--- config.mk ---
export PLATFORM = asap7
export DESIGN_NAME = jtag_tap_ctrl_flat
export DESIGN_NICKNAME = d
export VERILOG_FILES = /design/src/rtl/jtag_pkg.sv /design/src/rtl/jtag_if.sv /design/src/rtl/jtag_tap_fsm.sv /design/src/rtl/jtag_tap_ctrl.sv /design/src/flat_wrapper.sv
export SDC_FILE = /design/constraint.sdc
export NUM_CORES = 1
export LEC_CHECK = 0
export BUFFER_PORTS_ARGS = -buffer_cell BUFx4_ASAP7_75t_R
export CAP_MARGIN = 20
export CORE_MARGIN = 2
export CORE_UTILIZATION = 58
export CORNER = TC
export CTS_CLUSTER_DIAMETER = 40
export DETAILED_ROUTE_END_ITERATION = 16
export PLACE_DENSITY = 0.87
export SYNTH_ARGS = -nofsm -noshare
export SYNTH_HDL_FRONTEND = slang
export SYNTH_SLANG_ARGS = --single-unit
--- constraint.sdc ---
# times in ps, capacitances in fF
create_clock -name tck -period 370 [get_ports tck]
set_clock_uncertainty 20 [all_clocks]
set_input_delay 74 -clock tck [delete_from_list [all_inputs] [get_ports tck]]
set_output_delay 74 -clock tck [all_outputs]
set_load 1 [all_outputs]
--- src/rtl/jtag_pkg.sv ---
// Shared TAP types and constants: the 16-state TAP enumeration, IR opcode helpers and
// the fixed IR capture pattern.
package jtag_pkg;

    typedef enum logic [3:0] {
        TAP_TLR,
        TAP_RTI,
        TAP_SEL_DR,
        TAP_CAP_DR,
        TAP_SHIFT_DR,
        TAP_EXIT1_DR,
        TAP_PAUSE_DR,
        TAP_EXIT2_DR,
        TAP_UPD_DR,
        TAP_SEL_IR,
        TAP_CAP_IR,
        TAP_SHIFT_IR,
        TAP_EXIT1_IR,
        TAP_PAUSE_IR,
        TAP_EXIT2_IR,
        TAP_UPD_IR
    } tap_state_e;

    localparam logic [1:0] IR_CAPTURE = 2'b01;

    function automatic logic [31:0] bypass_op(input int unsigned ir_width);
        return (32'd1 << ir_width) - 32'd1;
    endfunction

    function automatic logic [31:0] idcode_op(input int unsigned ir_width);
        return (ir_width >= 2) ? 32'd1 : 32'd0;
    endfunction

endpackage

--- src/rtl/jtag_if.sv ---
// Serial JTAG pin bundle: the master drives tms/tdi, the TAP slave returns tdo/tdo_en.
interface jtag_if;
    logic tms;
    logic tdi;
    logic tdo;
    logic tdo_en;

    modport master (output tms, output tdi, input tdo, input tdo_en);
    modport slave  (input tms, input tdi, output tdo, output tdo_en);
endinterface

--- src/rtl/jtag_tap_fsm.sv ---
// 16-state TAP state machine; the flags mark the state being left at the next tck edge,
// which is where the matching capture/shift/update action takes effect.
module jtag_tap_fsm
    import jtag_pkg::*;
(
    input  logic       tck,
    input  logic       trst,
    input  logic       tms,
    output tap_state_e state,
    output logic       tlr,
    output logic       cap_dr,
    output logic       shift_dr,
    output logic       upd_dr,
    output logic       cap_ir,
    output logic       shift_ir,
    output logic       upd_ir
);

    tap_state_e state_q;
    tap_state_e state_d;

    always_ff @(posedge tck) begin
        if (!trst) begin
            state_q <= TAP_TLR;
        end else begin
            state_q <= state_d;
        end
    end

    always_comb begin
        state_d = state_q;
        case (state_q)
            TAP_TLR:      state_d = tms ? TAP_TLR      : TAP_RTI;
            TAP_RTI:      state_d = tms ? TAP_SEL_DR   : TAP_RTI;
            TAP_SEL_DR:   state_d = tms ? TAP_SEL_IR   : TAP_CAP_DR;
            TAP_CAP_DR:   state_d = tms ? TAP_EXIT1_DR : TAP_SHIFT_DR;
            TAP_SHIFT_DR: state_d = tms ? TAP_EXIT1_DR : TAP_SHIFT_DR;
            TAP_EXIT1_DR: state_d = tms ? TAP_UPD_DR   : TAP_PAUSE_DR;
            TAP_PAUSE_DR: state_d = tms ? TAP_EXIT2_DR : TAP_PAUSE_DR;
            TAP_EXIT2_DR: state_d = tms ? TAP_UPD_DR   : TAP_SHIFT_DR;
            TAP_UPD_DR:   state_d = tms ? TAP_SEL_DR   : TAP_RTI;
            TAP_SEL_IR:   state_d = tms ? TAP_TLR      : TAP_CAP_IR;
            TAP_CAP_IR:   state_d = tms ? TAP_EXIT1_IR : TAP_SHIFT_IR;
            TAP_SHIFT_IR: state_d = tms ? TAP_EXIT1_IR : TAP_SHIFT_IR;
            TAP_EXIT1_IR: state_d = tms ? TAP_UPD_IR   : TAP_PAUSE_IR;
            TAP_PAUSE_IR: state_d = tms ? TAP_EXIT2_IR : TAP_PAUSE_IR;
            TAP_EXIT2_IR: state_d = tms ? TAP_UPD_IR   : TAP_SHIFT_IR;
            TAP_UPD_IR:   state_d = tms ? TAP_SEL_DR   : TAP_RTI;
            default:      state_d = TAP_TLR;
        endcase
    end

    assign state    = state_q;
    assign tlr      = (state_q == TAP_TLR);
    assign cap_dr   = (state_q == TAP_CAP_DR);
    assign shift_dr = (state_q == TAP_SHIFT_DR);
    assign upd_dr   = (state_q == TAP_UPD_DR);
    assign cap_ir   = (state_q == TAP_CAP_IR);
    assign shift_ir = (state_q == TAP_SHIFT_IR);
    assign upd_ir   = (state_q == TAP_UPD_IR);

endmodule

--- src/rtl/jtag_tap_ctrl.sv ---
// TAP controller top: instruction register, BYPASS/IDCODE and NUM_DR user data registers
// with parallel capture/update ports, plus the tdo multiplexer.
module jtag_tap_ctrl
    import jtag_pkg::*;
#(
    parameter int          IR_WIDTH   = 4,
    parameter int          DR_WIDTH   = 16,
    parameter int          NUM_DR     = 2,
    parameter logic [31:0] IDCODE_VAL = 32'h1000_0001
) (
    input  logic                       tck,
    input  logic                       trst,
    jtag_if.slave                      jtag,
    output logic [IR_WIDTH-1:0]        ir_q,
    input  logic [NUM_DR*DR_WIDTH-1:0] dr_cap_data,
    output logic [NUM_DR*DR_WIDTH-1:0] dr_upd_data,
    output logic [NUM_DR-1:0]          dr_upd_pulse
);

    localparam logic [IR_WIDTH-1:0] OP_BYPASS = IR_WIDTH'(bypass_op(IR_WIDTH));
    localparam logic [IR_WIDTH-1:0] OP_IDCODE = IR_WIDTH'(idcode_op(IR_WIDTH));

    tap_state_e state;
    logic tlr, cap_dr, shift_dr, upd_dr, cap_ir, shift_ir, upd_ir;

    jtag_tap_fsm u_fsm (
        .tck      (tck),
        .trst     (trst),
        .tms      (jtag.tms),
        .state    (state),
        .tlr      (tlr),
        .cap_dr   (cap_dr),
        .shift_dr (shift_dr),
        .upd_dr   (upd_dr),
        .cap_ir   (cap_ir),
        .shift_ir (shift_ir),
        .upd_ir   (upd_ir)
    );

    // Anything not IDCODE or a valid USER code (all-ones, 0, spare codes) selects BYPASS.
    logic [NUM_DR-1:0] sel_user;
    logic              sel_idcode;
    logic              sel_bypass;
    logic [NUM_DR-1:0] user_lsb;

    assign sel_idcode = (ir_q == OP_IDCODE) && (ir_q != OP_BYPASS);
    assign sel_bypass = !sel_idcode && !(|sel_user);

    logic [IR_WIDTH-1:0] ir_shift_q, ir_shift_d, ir_d;
    logic                bypass_q, bypass_d;
    logic [31:0]         idcode_q, idcode_d;

    always_comb begin
        ir_shift_d = ir_shift_q;
        ir_d       = ir_q;
        bypass_d   = bypass_q;
        idcode_d   = idcode_q;
        if (cap_ir) begin
            ir_shift_d = IR_WIDTH'(IR_CAPTURE);
        end else if (shift_ir) begin
            ir_shift_d = {jtag.tdi, ir_shift_q[IR_WIDTH-1:1]};
        end
        if (tlr) begin
            ir_d = OP_IDCODE;
        end else if (upd_ir) begin
            ir_d = ir_shift_q;
        end
        if (sel_bypass && cap_dr) begin
            bypass_d = 1'b0;
        end else if (sel_bypass && shift_dr) begin
            bypass_d = jtag.tdi;
        end
        if (sel_idcode && cap_dr) begin
            idcode_d = IDCODE_VAL;
        end else if (sel_idcode && shift_dr) begin
            idcode_d = {jtag.tdi, idcode_q[31:1]};
        end
    end

    always_ff @(posedge tck) begin
        if (!trst) begin
            ir_shift_q <= '0;
            ir_q       <= OP_IDCODE;
            bypass_q   <= 1'b0;
            idcode_q   <= '0;
        end else begin
            ir_shift_q <= ir_shift_d;
            ir_q       <= ir_d;
            bypass_q   <= bypass_d;
            idcode_q   <= idcode_d;
        end
    end

    for (genvar gi = 0; gi < NUM_DR; gi++) begin : g_user
        logic [DR_WIDTH-1:0] shift_q, shift_d;
        logic [DR_WIDTH-1:0] upd_q, upd_d;
        logic                pulse_q, pulse_d;

        assign sel_user[gi] = (ir_q == IR_WIDTH'(gi + 2));

        always_comb begin
            shift_d = shift_q;
            upd_d   = upd_q;
            pulse_d = 1'b0;
            if (sel_user[gi] && cap_dr) begin
                shift_d = dr_cap_data[gi*DR_WIDTH +: DR_WIDTH];
            end else if (sel_user[gi] && shift_dr) begin
                shift_d = DR_WIDTH'({jtag.tdi, shift_q} >> 1);
            end
            if (sel_user[gi] && upd_dr) begin
                upd_d   = shift_q;
                pulse_d = 1'b1;
            end
        end

        always_ff @(posedge tck) begin
            if (!trst) begin
                shift_q <= '0;
                upd_q   <= '0;
                pulse_q <= 1'b0;
            end else begin
                shift_q <= shift_d;
                upd_q   <= upd_d;
                pulse_q <= pulse_d;
            end
        end

        assign user_lsb[gi]                           = shift_q[0];
        assign dr_upd_data[gi*DR_WIDTH +: DR_WIDTH]   = upd_q;
        assign dr_upd_pulse[gi]                       = pulse_q;
    end

    assign jtag.tdo_en = (state == TAP_SHIFT_DR) || (state == TAP_SHIFT_IR);

    always_comb begin
        jtag.tdo = 1'b0;
        if (state == TAP_SHIFT_IR) begin
            jtag.tdo = ir_shift_q[0];
        end else if (state == TAP_SHIFT_DR) begin
            if (sel_idcode) begin
                jtag.tdo = idcode_q[0];
            end else if (sel_bypass) begin
                jtag.tdo = bypass_q;
            end else begin
                jtag.tdo = |(user_lsb & sel_user);
            end
        end
    end

endmodule

--- src/flat_wrapper.sv ---
// flat-port wrapper written by rule: the top's interface ports become plain ports
module jtag_tap_ctrl_flat import jtag_pkg::*;
#(
    parameter int          IR_WIDTH   = 4,
    parameter int          DR_WIDTH   = 16,
    parameter int          NUM_DR     = 2,
    parameter logic [31:0] IDCODE_VAL = 32'h1000_0001
)
  (tck, trst, ir_q, dr_cap_data, dr_upd_data, dr_upd_pulse, jtag_tms, jtag_tdi, jtag_tdo, jtag_tdo_en);
  jtag_if jtag_i ();
  input  logic tck;
  input  logic trst;
  output logic [IR_WIDTH-1:0] ir_q;
  input  logic [NUM_DR*DR_WIDTH-1:0] dr_cap_data;
  output logic [NUM_DR*DR_WIDTH-1:0] dr_upd_data;
  output logic [NUM_DR-1:0] dr_upd_pulse;
  input wire logic [$bits(jtag_i.tms)-1:0] jtag_tms;
  input wire logic [$bits(jtag_i.tdi)-1:0] jtag_tdi;
  output wire logic [$bits(jtag_i.tdo)-1:0] jtag_tdo;
  output wire logic [$bits(jtag_i.tdo_en)-1:0] jtag_tdo_en;
  assign jtag_i.tms = jtag_tms;
  assign jtag_i.tdi = jtag_tdi;
  assign jtag_tdo = jtag_i.tdo;
  assign jtag_tdo_en = jtag_i.tdo_en;
  jtag_tap_ctrl #(.IR_WIDTH(IR_WIDTH), .DR_WIDTH(DR_WIDTH), .NUM_DR(NUM_DR), .IDCODE_VAL(IDCODE_VAL)) u_core (.tck(tck), .trst(trst), .jtag(jtag_i), .ir_q(ir_q), .dr_cap_data(dr_cap_data), .dr_upd_data(dr_upd_data), .dr_upd_pulse(dr_upd_pulse));
endmodule
### Yosys cells after proc, flatten, opt, wreduce, memory -nomap -nowiden

Index checks and enable logic that the tools add are counted.
W data, S select, Z words.

* add/sub/neg operators: 0
* multiply operators: 0
* div/mod/pow operators: 0
* order comparisons: 0
* equality and inequality tests: 19
* shifts and indexed selects: 0
* multiplexer cells: 27
* bitwise logic cells: 2
* reduce and logical (&&, ||, !) cells: 29

Operators by type and width (number)
* $mux W16: 4
* $mux W29: 2
* $pmux W4 S12: 1
* $eq A4 B4 Y1 const B: 8
* $eq A4 B2 Y1 const B: 4
* $eq A4 B3 Y1 const B: 4
* $mux W4: 4
* $reduce_or A2 Y1: 8
* $logic_and A1 B1 Y1: 12
* $mux W1: 11
* $eq A4 B1 Y1 const B: 2
* $reduce_bool A2 Y1: 4
* $mux W2: 3
* $mux W3: 2
* $logic_not A4 Y1: 1
* $ne A4 B4 Y1 const B: 1
* $reduce_or A3 Y1: 1
* $and A2 B2 Y2: 1
* $logic_not A1 Y1: 2
* $logic_or A1 B1 Y1: 1
* $not A1 Y1: 1

* bits in registers: 111
* bits in latches: 0
* memory bits (writable): 0
* bits in read-only memories: 0
* input port bits: 36
* output and inout bits: 40
* memories: 0

### Logic depth before layout (Yosys ltp)

Gate-level depths: netlist of run 1.

* depth after elaboration: 8
* depth in mapped cells: 8
* gate-level depth less buffers: 5

### Cells and area by module

From an unflattened synthesis of run 1, not the netlist that was laid out.

* cell total of the unflattened synthesis: 588
* area total of the unflattened synthesis: 78.032 um^2

Modules (own cells, without submodules)
* jtag_tap_ctrl: times used 1, cells each 536, area an instance 72.361 um^2, sequential area each 31.201 um^2
* jtag_tap_fsm: times used 1, cells each 52, area an instance 5.672 um^2, sequential area each 1.166 um^2

### Worst setup path before layout of run 1

No wires, ideal clock.

* path type: register to output
* start: register u_core.u_fsm.state_q[1] (netlist: u_core.u_fsm.state[1])
* end: output port jtag_tdo
* arrival time: 220.5 ps
* data required time: 276.0 ps
* path slack: 55.5 ps
* stages on the path, launching flop included: 6
* cells stage by stage: DFFHQNx1 BUFx3 NOR2x1 AND2x2 AO33x2 AO21x1

* longest elaborated chain between the ends: 3
* elaborated cells between the ends (all ways): 4

Ends and longest elaborated chain
* from (decl): RTL line jtag_tap_fsm.sv:19 `tap_state_e state_q;`
* from (signal assigned): RTL line jtag_tap_fsm.sv:26 `state_q <= state_d;`
* $eq A4 B3 Y1: RTL line jtag_tap_ctrl.sv:139 `end else if (state == TAP_SHIFT_DR) begin`
* $mux W1: RTL line jtag_tap_ctrl.sv:139
* $mux W1 (*): RTL line jtag_tap_ctrl.sv:137 `if (state == TAP_SHIFT_IR) begin`
* to (decl): RTL line flat_wrapper.sv:19 `output wire logic [$bits(jtag_i.tdo)-1:0] jtag_tdo;`

Every way passes the cells marked *; elsewhere a longest branch is shown, timed or not.

### Final worst setup path of run 1

* start: register u_core.ir_q[1]
* end: output port jtag_tdo

* longest elaborated chain between the ends: 8
* elaborated cells between the ends (all ways): 15

Ends and longest elaborated chain
* from (decl): RTL line jtag_tap_ctrl.sv:14 `output logic [IR_WIDTH-1:0] ir_q,`
* from (signal assigned): RTL line jtag_tap_ctrl.sv:88 `ir_q <= ir_d;`
* $eq A4 B2 Y1 (tied with other cells): RTL line jtag_tap_ctrl.sv:99 `assign sel_user[gi] = (ir_q == IR_WIDTH'(gi + 2));`
* $reduce_or A2 Y1 or $logic_and A1 B1 Y1 (tied branches): RTL line jtag_tap_ctrl.sv:47, jtag_tap_ctrl.sv:46
* $logic_not A1 Y1: RTL line jtag_tap_ctrl.sv:47 `assign sel_bypass = !sel_idcode && !(|sel_user);`
* $logic_and A1 B1 Y1: RTL line jtag_tap_ctrl.sv:47
* $mux W1: RTL line jtag_tap_ctrl.sv:142 `end else if (sel_bypass) begin`
* $mux W1 (*): RTL line jtag_tap_ctrl.sv:140 `if (sel_idcode) begin`
* $mux W1 (*): RTL line jtag_tap_ctrl.sv:139
* $mux W1 (*): RTL line jtag_tap_ctrl.sv:137

Marks and branches as above.

==> results of run 1 <==
==> registers in the layout (all words and copies together), names as in the netlist <==
| name | cells |
|---|---|
| u_core.g_user.shift_q | 32 |
| u_core.g_user.upd_q | 32 |
| u_core.idcode_q | 32 |
| u_core.ir_q | 4 |
| u_core.ir_shift_q | 4 |
| u_core.u_fsm.state | 4 |
| u_core.g_user.pulse_q | 2 |
| u_core.bypass_q | 1 |
==> metal layers <==
metal	track usage [%]	routed length [um]
M4	2.425	122
M6	0	0
M2	16.03	526
M7	0	0
M3	14.55	686
M5	3.002	61
==> cells in the final DEF, fill, tap and decap left out, drive strengths merged, types with 4 or more instances in the layout <==
cell,netlist,final
AO21,75,75
OR3,5,5
AND2,7,7
NAND2,45,45
AND4,9,9
DFFHQN,111,111
OA21,9,9
OAI22,16,16
NOR2,9,9
OAI21,4,4
AO22,15,15
AND3,5,5
OA211,86,86
INV,127,133
BUF,44,112
==> critical path, delay by kind of cell (launching register included) <==
kind                   cells  cell delay (ps)
AO/OA/AOI/OAI              3               94
buffers and inverters      1               19
flip-flops                 1               78
AND/OR/NAND/NOR            1               15
==> stage by stage <==
stage               std cells  hold slack, ps
floorplan                 578           30.65
global placement          704           32.42
detailed placement        704           32.73
CTS                       730           8.576
global route              734           5.215
finish                    734           10.13
==> how the worst max path moves through the flow <==
stage | startpoint | to | slack (ps)
6_report | u_core.ir_q[1] | jtag_tdo | 2
3_5_place_dp | u_core.u_fsm.state[2] | u_core.idcode_q[29] | 44
2_1_floorplan | u_core.u_fsm.state[1] | jtag_tdo | 55
3_3_place_gp | u_core.u_fsm.state[3] | jtag_tdo | 49
4_1_cts | u_core.ir_q[1] | jtag_tdo | -0.06
5_1_grt | u_core.ir_q[1] | jtag_tdo | -7
==> kinds of logic after synthesis <==
logic type      after synthesis
buf+inv                     171
simple gates                 82
flops                       111
compound gates              214
==> cell type report <==
type | instances | area (um^2) | share of cell area, %
clock buffer | 10 | 1.356 | 1.620
clock inverter | 6 | 0.6124 | 0.7317
inverter | 127 | 5.672 | 6.777
tap | 82 | 2.391 | 2.857
multi-input combinational | 296 | 31.13 | 37.20
timing repair buffer | 102 | 10.09 | 12.06
sequential | 111 | 32.44 | 38.76
==> power breakdown <==
group	internal [W]	switching, W	total, W
clock network	0.0000814	0.000127	0.000209
registers	0.000356	0.000000998	0.000357
logic	0.0000215	0.0000196	0.0000413
total	0.000458	0.000148	0.000607
==> timing repair <==
action | CTS | global route
resized for setup | 5 | 3
pin swaps | 5 | 2
endpoints found under the setup margin | 2 | 2
setup buffers | 11 | 4
==> run metrics, run 1 <==
worst r2r src u_core.u_fsm.state[1]; hold buffers post-CTS 0; FF-to-FF End u_core.idcode_q[14]; Root Driver BUFx4; ys flop type DFFHQNx1; worst skew pair latency 70 ps; CTS tree done; hold path startpoint dr_cap_data[31]; GRT Total Usage 7.361%; Slew headroom between 60% and 70%; largest net degree at the start of global routing 45; #FFs+latches synth 111; drt pass-1 iters 4; Power Dens Cells 7249 nW/um^2; share of Yosys cell area claimed by the top area cell type 44.22%; Async SR Flop Fraction 0%; CTS buffer count 9; Hold EP u_core.g_user[1].shift_q[15]; vias in the first global route 4,857; # fillers roughly 620; Die H between 15 and 20 um; most frequent cell after synthesis INVx1; type of origin of the critical path flop; outcome finished, final reports clean; Placed Instance Area 80.35 um^2; Worst VDD drop 4262 uV; Port Buffer Count 75; Antenna diodes 0; mapped cell area 73.19 um^2; crit path DAT 274 ps; final RePlAce weighted congestion 0.5552; worst-path fanout max 5; Worst-Margin Slew 117.4 ps; final worst-path cycle share 99.46%; WHS Path Cells 3; post-synthesis simple-gate area fraction 10.22%; Leak 89.88 nW; final critical-path required period 368.0 ps; Final Hold Vio Count 0; Cell variety after synth 32; Min-Delay Path Class in2reg; Slew Viols, Final 0; Routed Antenna Nets 0; Die Area 232.0 um^2; Reg2Reg Depth 7; Post-synth top cells INVx1, DFFHQNx1, OA211x2; post-synthesis adder-cell area fraction 0%; share of layout cells above drive strength 1 38.34%; Avg Cell Area, Syn 0.1266 um^2; drt wl/cell 1.903 um; RSZ-0062 raised after global routing true; Setup WS post-layout 2.009 ps; floorplan core area 123.7 um^2; xor/xnor cell area share of the yosys netlist 0%; Critical-path top delay cell DFFHQNx2; critical path required time around 280 ps; total of max-cap violations 0; design area 83.69 um^2; drt total wl 1397 um; 1st-iter DRT viols 222; total grt overflow 0; Setup crit end kind primary output; top-level I/O count 76; critical path cell sequence NOR2x1, AO32x1, AO222x2, AO21x1, BUFx4f; FP Rows 41; Synth area leader DFFHQNx1; H-tree levels 3; kind of critical path reg2out; Yosys warnings 1; Vias 5,167; Die W 15.23 um; first-pass GRT wire length 2261 um; # DRC 0; total chip power 0.0006066 W; TNS Setup 0 ps; initial core utilization 59.15%; sequential share of the synthesized area 44.22%; detailed placement HPWL 982.3 um; pre-CTS setup slack 43.89 ps; Final Setup Violations 0; syn nets between 600 and 700; Compound-Gate Fraction of Synth Area about a third; clk slew on worst S/H paths between 30 and 40 ps; via/cell ratio 7.040; R2R setup slack 21 ps; Area contributors post-synth DFFHQNx1, OA211x2, AO21x1, INVx1, NAND2x1; clock buffer depth 2; Layout area overhead 14.34%; final core occ 67.63%; fmax between 2000 and 3000 MHz; Mapped Cells between 500 and 600; fin nets approximately 700; slowest stage delay, CP 78 ps; largest family of logic cells by synthesized area compound AO/OA/AOI/OAI gates; clk sink count 111
No activity file was read; power rests on OpenSTA's default activity.
==> run 2, diff against run 1 <==
--- a/config.mk
+++ b/config.mk
@@ -5,14 +5,14 @@
 export SDC_FILE = /design/constraint.sdc
 export NUM_CORES = 1
 export LEC_CHECK = 0
-export BUFFER_PORTS_ARGS = -buffer_cell BUFx4_ASAP7_75t_R
 export CAP_MARGIN = 20
 export CORE_MARGIN = 2
-export CORE_UTILIZATION = 58
+export CORE_UTILIZATION = 60
 export CORNER = TC
 export CTS_CLUSTER_DIAMETER = 40
 export DETAILED_ROUTE_END_ITERATION = 16
-export PLACE_DENSITY = 0.87
+export DONT_BUFFER_PORTS = 1
+export PLACE_DENSITY = 0.83
 export SYNTH_ARGS = -nofsm -noshare
 export SYNTH_HDL_FRONTEND = slang
 export SYNTH_SLANG_ARGS = --single-unit
==> run metrics, run 2 (synthesis results as in run 1) <==
most common cell after layout, fill and taps aside INVx1 (unchanged); FP Rows 40 (was 41); GRT Total Usage 7.072% (was 7.361%); drt wl/cell 2.085 um (was 1.903 um); 1st-iter DRT viols 196 (was 222); Die W 15.04 um (was 15.23 um); Die H 15.04 um (was 15.23 um); worst-path fanout max 9 (was 5); fin nets 609 (was 683); vias in the first global route 4,391 (was 4,857); Die Area 226.3 um^2 (was 232.0 um^2); Port Buffer Count 0 (was 75); crit path DAT 269 ps (was 274 ps); clk sink count 111 (unchanged); top-level I/O count 76 (unchanged); total chip power 0.0005893 W (was 0.0006066 W); drt total wl 1372 um (was 1397 um); largest net degree at the start of global routing 40 (was 45); final critical-path required period 363.3 ps (was 368.0 ps); Setup WS post-layout 6.657 ps (was 2.009 ps); final RePlAce weighted congestion 0.5748 (was 0.5552); Setup crit end kind primary output (unchanged); Reg2Reg Depth 5 (was 7); Antenna diodes 0 (unchanged); Hold Slack 3.605 ps (was 10.13 ps); Power Dens Cells 7754 nW/um^2 (was 7249 nW/um^2); Sw Ratio 22.37% (was 24.41%); Vias 4,894 (was 5,167); Reg power frac 60.6% (was 58.8%); clk slew on worst S/H paths 31 ps (was 33 ps); Final Setup Violations 0 (unchanged); Layout area overhead 3.844% (was 14.34%); type of origin of the critical path flop (unchanged); total grt overflow 0 (unchanged); WHS Path Cells 3 (unchanged); Comb pwr share 4.7% (was 6.8%); via/cell ratio 7.438 (was 7.040); Slew headroom 62.85% (was 63.31%); biggest regs u_core.g_user.shift_q x32, u_core.g_user.upd_q x32, u_core.idcode_q x32 (unchanged); detailed placement HPWL 948 um (was 982.3 um); initial core utilization 61.82% (was 59.15%); final core occ 64.20% (was 67.63%); most frequent cells in the layout INVx1, DFFHQNx1, OA211x2 (unchanged); Int Power 0.0004574 W (was 0.0004585 W); Worst-Margin Slew 118.9 ps (was 117.4 ps); total of max-cap violations 0 (unchanged); hold path startpoint dr_cap_data[27] (was dr_cap_data[31]); P_sw 0.0001318 W (was 0.0001481 W); CTS tree done (unchanged); Slew Viols, Final 0 (unchanged); Final Hold Vio Count 0 (unchanged); clock buffer depth 2 (unchanged); critical path required time 276 ps (about the same); # DRC 0 (unchanged); clock share of power 34.7% (was 34.4%); kind of critical path reg2out (unchanged); Root Driver BUFx4 (unchanged); floorplan core area 118.4 um^2 (was 123.7 um^2); Worst VDD drop 3708 uV (was 4262 uV); worst skew pair latency 67 ps (was 70 ps); TNS Setup 0 ps (unchanged); outcome finished, final reports clean (unchanged); Min-Delay Path Class in2reg (unchanged); H-tree levels 3 (unchanged); pre-CTS setup slack 54.91 ps (was 43.89 ps); worst r2r src u_core.u_fsm.state[3] (was u_core.u_fsm.state[1]); Critical Path Start u_core.u_fsm.state[2] (was u_core.ir_q[1]); Leak 76.20 nW (was 89.88 nW); first-pass GRT wire length 2142 um (was 2261 um); fmax 2752 MHz (was 2717 MHz); Routed Antenna Nets 0 (unchanged); drt pass-1 iters 4 (unchanged); CTS buffer count 9 (unchanged); final worst-path cycle share 98.20% (was 99.46%); share of layout cells above drive strength 1 30.10% (was 38.34%)
## run 2: power by group through the flow
stage | clock network [W] | logic [W] | registers (W)
CTS | 0.000206 | 0.0000258 | 0.000357
floorplan | 0 | 0.0000264 | 0.000373
detailed placement | 0 | 0.0000244 | 0.000373
global route | 0.000215 | 0.0000290 | 0.000357
global placement | 0 | 0.0000239 | 0.000373
finish | 0.000204 | 0.0000278 | 0.000357
## run 2: path summary, 6_finish.rpt
check / to / slack (ps)
setup / recovery: jtag_tdo / 7
hold / removal: u_core.g_user[1].shift_q[11] / 4
setup reg to reg: u_core.idcode_q[30] / 42
hold reg to reg: u_core.g_user[1].shift_q[0] / 32
## run 2: critical path: stages, from the launching register on
cell	delay, ps
DFFHQNx2	77
BUFx6f	31
AND2x4	24
AO33x2	42
AO21x1	27
## run 2: what timing repair did
action	in CTS	in global routing
pin swaps	0	1
endpoints found under the setup margin	1	1
gates resized for setup	4	4
endpoints found under the hold margin	8	5
hold buffers	3	5
setup buffers	2	7
## run 2: layout make-up
class	count	area, um^2
clock buffer	14	1.720
clock inverter	2	0.2187
fill	605	42.38
inverter	127	5.686
multi-input combinational	296	31.19
sequential	111	32.41
tap	80	2.333
timing repair buffer	28	2.449
## run 2: through the flow
step | cells | cell area (um^2)
finish | 658 | 76.01
global route | 658 | 76.01
CTS | 646 | 74.91
detailed placement | 625 | 72.46
global placement | 625 | 72.46
floorplan | 578 | 73.19
## run 2: metal layers
layer  global-route usage (%)  wire, um  vias to the layer above
M7                          0         0                        -
M6                          0         0                        0
M5                      3.014        72                        0
M4                      3.602       162                       62
M3                      13.00       633                      322
M2                      15.23       504                     2578
M1                          -         -                     1932
==> run 3, diff against run 2 <==
--- a/config.mk
+++ b/config.mk
@@ -7,12 +7,12 @@
 export LEC_CHECK = 0
 export CAP_MARGIN = 20
 export CORE_MARGIN = 2
-export CORE_UTILIZATION = 60
+export CORE_UTILIZATION = 63
 export CORNER = TC
 export CTS_CLUSTER_DIAMETER = 40
 export DETAILED_ROUTE_END_ITERATION = 16
 export DONT_BUFFER_PORTS = 1
-export PLACE_DENSITY = 0.83
+export PLACE_DENSITY = 0.86
 export SYNTH_ARGS = -nofsm -noshare
 export SYNTH_HDL_FRONTEND = slang
 export SYNTH_SLANG_ARGS = --single-unit
==> run metrics, run 3 (synthesis results as in run 1) <==
drt pass-1 iters 4 (unchanged); GRT Total Usage 7.530% (was 7.072%); total of max-cap violations 0 (unchanged); final core occ 67.66% (was 64.20%); placed cell count 626 (was 625); Leak 76.90 nW (was 76.20 nW); slowest stage delay, CP 60 ps (was 77 ps); most frequent cells in the layout INVx1, DFFHQNx1, OA211x2 (unchanged); biggest regs u_core.g_user.shift_q x32, u_core.g_user.upd_q x32, u_core.idcode_q x32 (unchanged); FP Rows 39 (was 40); top cell family by delay on the critical path compound AO/OA/AOI/OAI gates (was flip-flops); fin nets 608 (was 609); critical path required time 276 ps (about the same); detailed placement HPWL 947.6 um (was 948 um); vias in the first global route 4,542 (was 4,391); share of layout cells above drive strength 1 29.22% (was 30.10%); M4 wire len 164 um (was 162 um); CTS buffer count 9 (unchanged); WL M3 641 um (was 633 um); fmax 2756 MHz (was 2752 MHz); Setup crit end kind primary output (unchanged); Min-Delay Path Class in2reg (unchanged); clk sink count 111 (unchanged); H-tree levels 3 (unchanged); Die W 14.78 um (was 15.04 um); # DRC 0 (unchanged); Critical-path top delay cell DFFHQNx1 (was DFFHQNx2); worst skew pair latency 66 ps (was 67 ps); Die H 14.78 um (was 15.04 um); crit path DAT 269 ps (about the same); Antenna diodes 0 (unchanged); largest net degree at the start of global routing 40 (unchanged); Slew headroom 63.61% (was 62.85%); Final Setup Violations 0 (unchanged); drt wl/cell 2.078 um (was 2.085 um); final critical-path required period 362.8 ps (was 363.3 ps); CTS tree done (unchanged); Layout area overhead 4.083% (was 3.844%); non-filler cells, final 653 (was 658); floorplan core area 112.6 um^2 (was 118.4 um^2); initial core utilization 65.01% (was 61.82%); CP bufs+invs 1 (unchanged); type of origin of the critical path flop (unchanged); total grt overflow 0 (unchanged); Setup WS post-layout 7.179 ps (was 6.657 ps); Power Dens Cells 8123 nW/um^2 (was 7754 nW/um^2); worst-path fanout max 14 (was 9); Die Area 218.4 um^2 (was 226.3 um^2); 1st-iter DRT viols 180 (was 196); final RePlAce weighted congestion 0.5435 (was 0.5748); Root Driver BUFx4 (unchanged); Worst VDD drop 5179 uV (was 3708 uV); final worst-path cycle share 98.06% (was 98.20%); Port Buffer Count 0 (unchanged); most common cell after layout, fill and taps aside INVx1 (unchanged); clk slew on worst S/H paths 31 ps (about the same); drt total wl 1357 um (was 1372 um); top-level I/O count 76 (unchanged); Placed Instance Area 72.67 um^2 (was 72.46 um^2); Routed Antenna Nets 0 (unchanged); design area 76.18 um^2 (was 76.01 um^2); via/cell ratio 7.482 (was 7.438); Final Hold Vio Count 0 (unchanged); DRT M2 WL 491 um (was 504 um); clock buffer depth 2 (unchanged); pre-CTS setup slack 39.21 ps (was 54.91 ps); kind of critical path reg2out (unchanged); critical path cell sequence BUFx3, AND2x2, AO33x2, AO21x1 (was BUFx6f, AND2x4, AO33x2, AO21x1); first-pass GRT wire length 2176 um (was 2142 um); outcome finished, final reports clean (unchanged); Slew Viols, Final 0 (unchanged); Vias 4,886 (was 4,894); Worst-Margin Slew 116.5 ps (was 118.9 ps)
-- run 3: area by class of cell --
class / instances / area, um^2
tap: 78 / 2.274
fill: 554 / 36.41
clock buffer: 14 / 2.274
multi-input combinational: 297 / 31.23
sequential: 111 / 32.38
timing repair buffer: 26 / 2.347
inverter: 127 / 5.672
-- run 3: worst paths after layout --
| path | startpoint | to | slack (ps) | depth (start not counted) |
|---|---|---|---|---|
| min | dr_cap_data[21] | u_core.g_user[1].shift_q[5] | 4 | 3 |
| max | u_core.u_fsm.state[2] | jtag_tdo | 7 | 4 |
| min reg2reg | u_core.g_user[1].shift_q[0] | u_core.g_user[1].shift_q[0] | 33 | 1 |
| max reg2reg | u_core.u_fsm.state[2] | u_core.g_user[1].shift_q[11] | 31 | 6 |
-- run 3: metal layers --
layer / global-route usage [%] / share of wire (%)
M7: 0 / 0
M6: 0 / 0
M5: 2.300 / 4.4
M4: 3.874 / 12
M3: 14.70 / 47
M2: 15.97 / 36
-- run 3: power by group --
group | internal (W) | switching [W]
Combinational | 0.0000125 | 0.0000155
Sequential | 0.000356 | 0.00000124
Clock | 0.000123 | 0.000111
-- run 3: metrics by stage --
| step | setup TNS [ps] | hold WS [ps] | total power (W) |
|---|---|---|---|
| 3_5_place_dp | 0 | 33.28 | 0.0003977 |
| 5_1_grt | -1.390 | 0.9766 | 0.0006302 |
| 4_1_cts | 0 | 0.2243 | 0.0006172 |
| 2_1_floorplan | 0 | 30.65 | 0.0003991 |
| 3_3_place_gp | 0 | 33.19 | 0.0003970 |
| 6_report | 0 | 4.307 | 0.0006188 |
-- run 3: worst reg2reg max path, delay by kind of cell, from the launching register on --
family	cells	stage delay [ps]
buffers and inverters	2	79
DFF	1	61
AOI/OAI and AO/OA	2	62
and+or+nand+nor	2	103
-- run 3: what timing repair did --
action	in CTS	in global routing
hold buffers	2	1
setup endpoints to repair	1	1
gates resized for setup	0	3
hold endpoints to repair	7	1
setup buffers	2	7
pin swaps	0	1
gates cloned	1	0
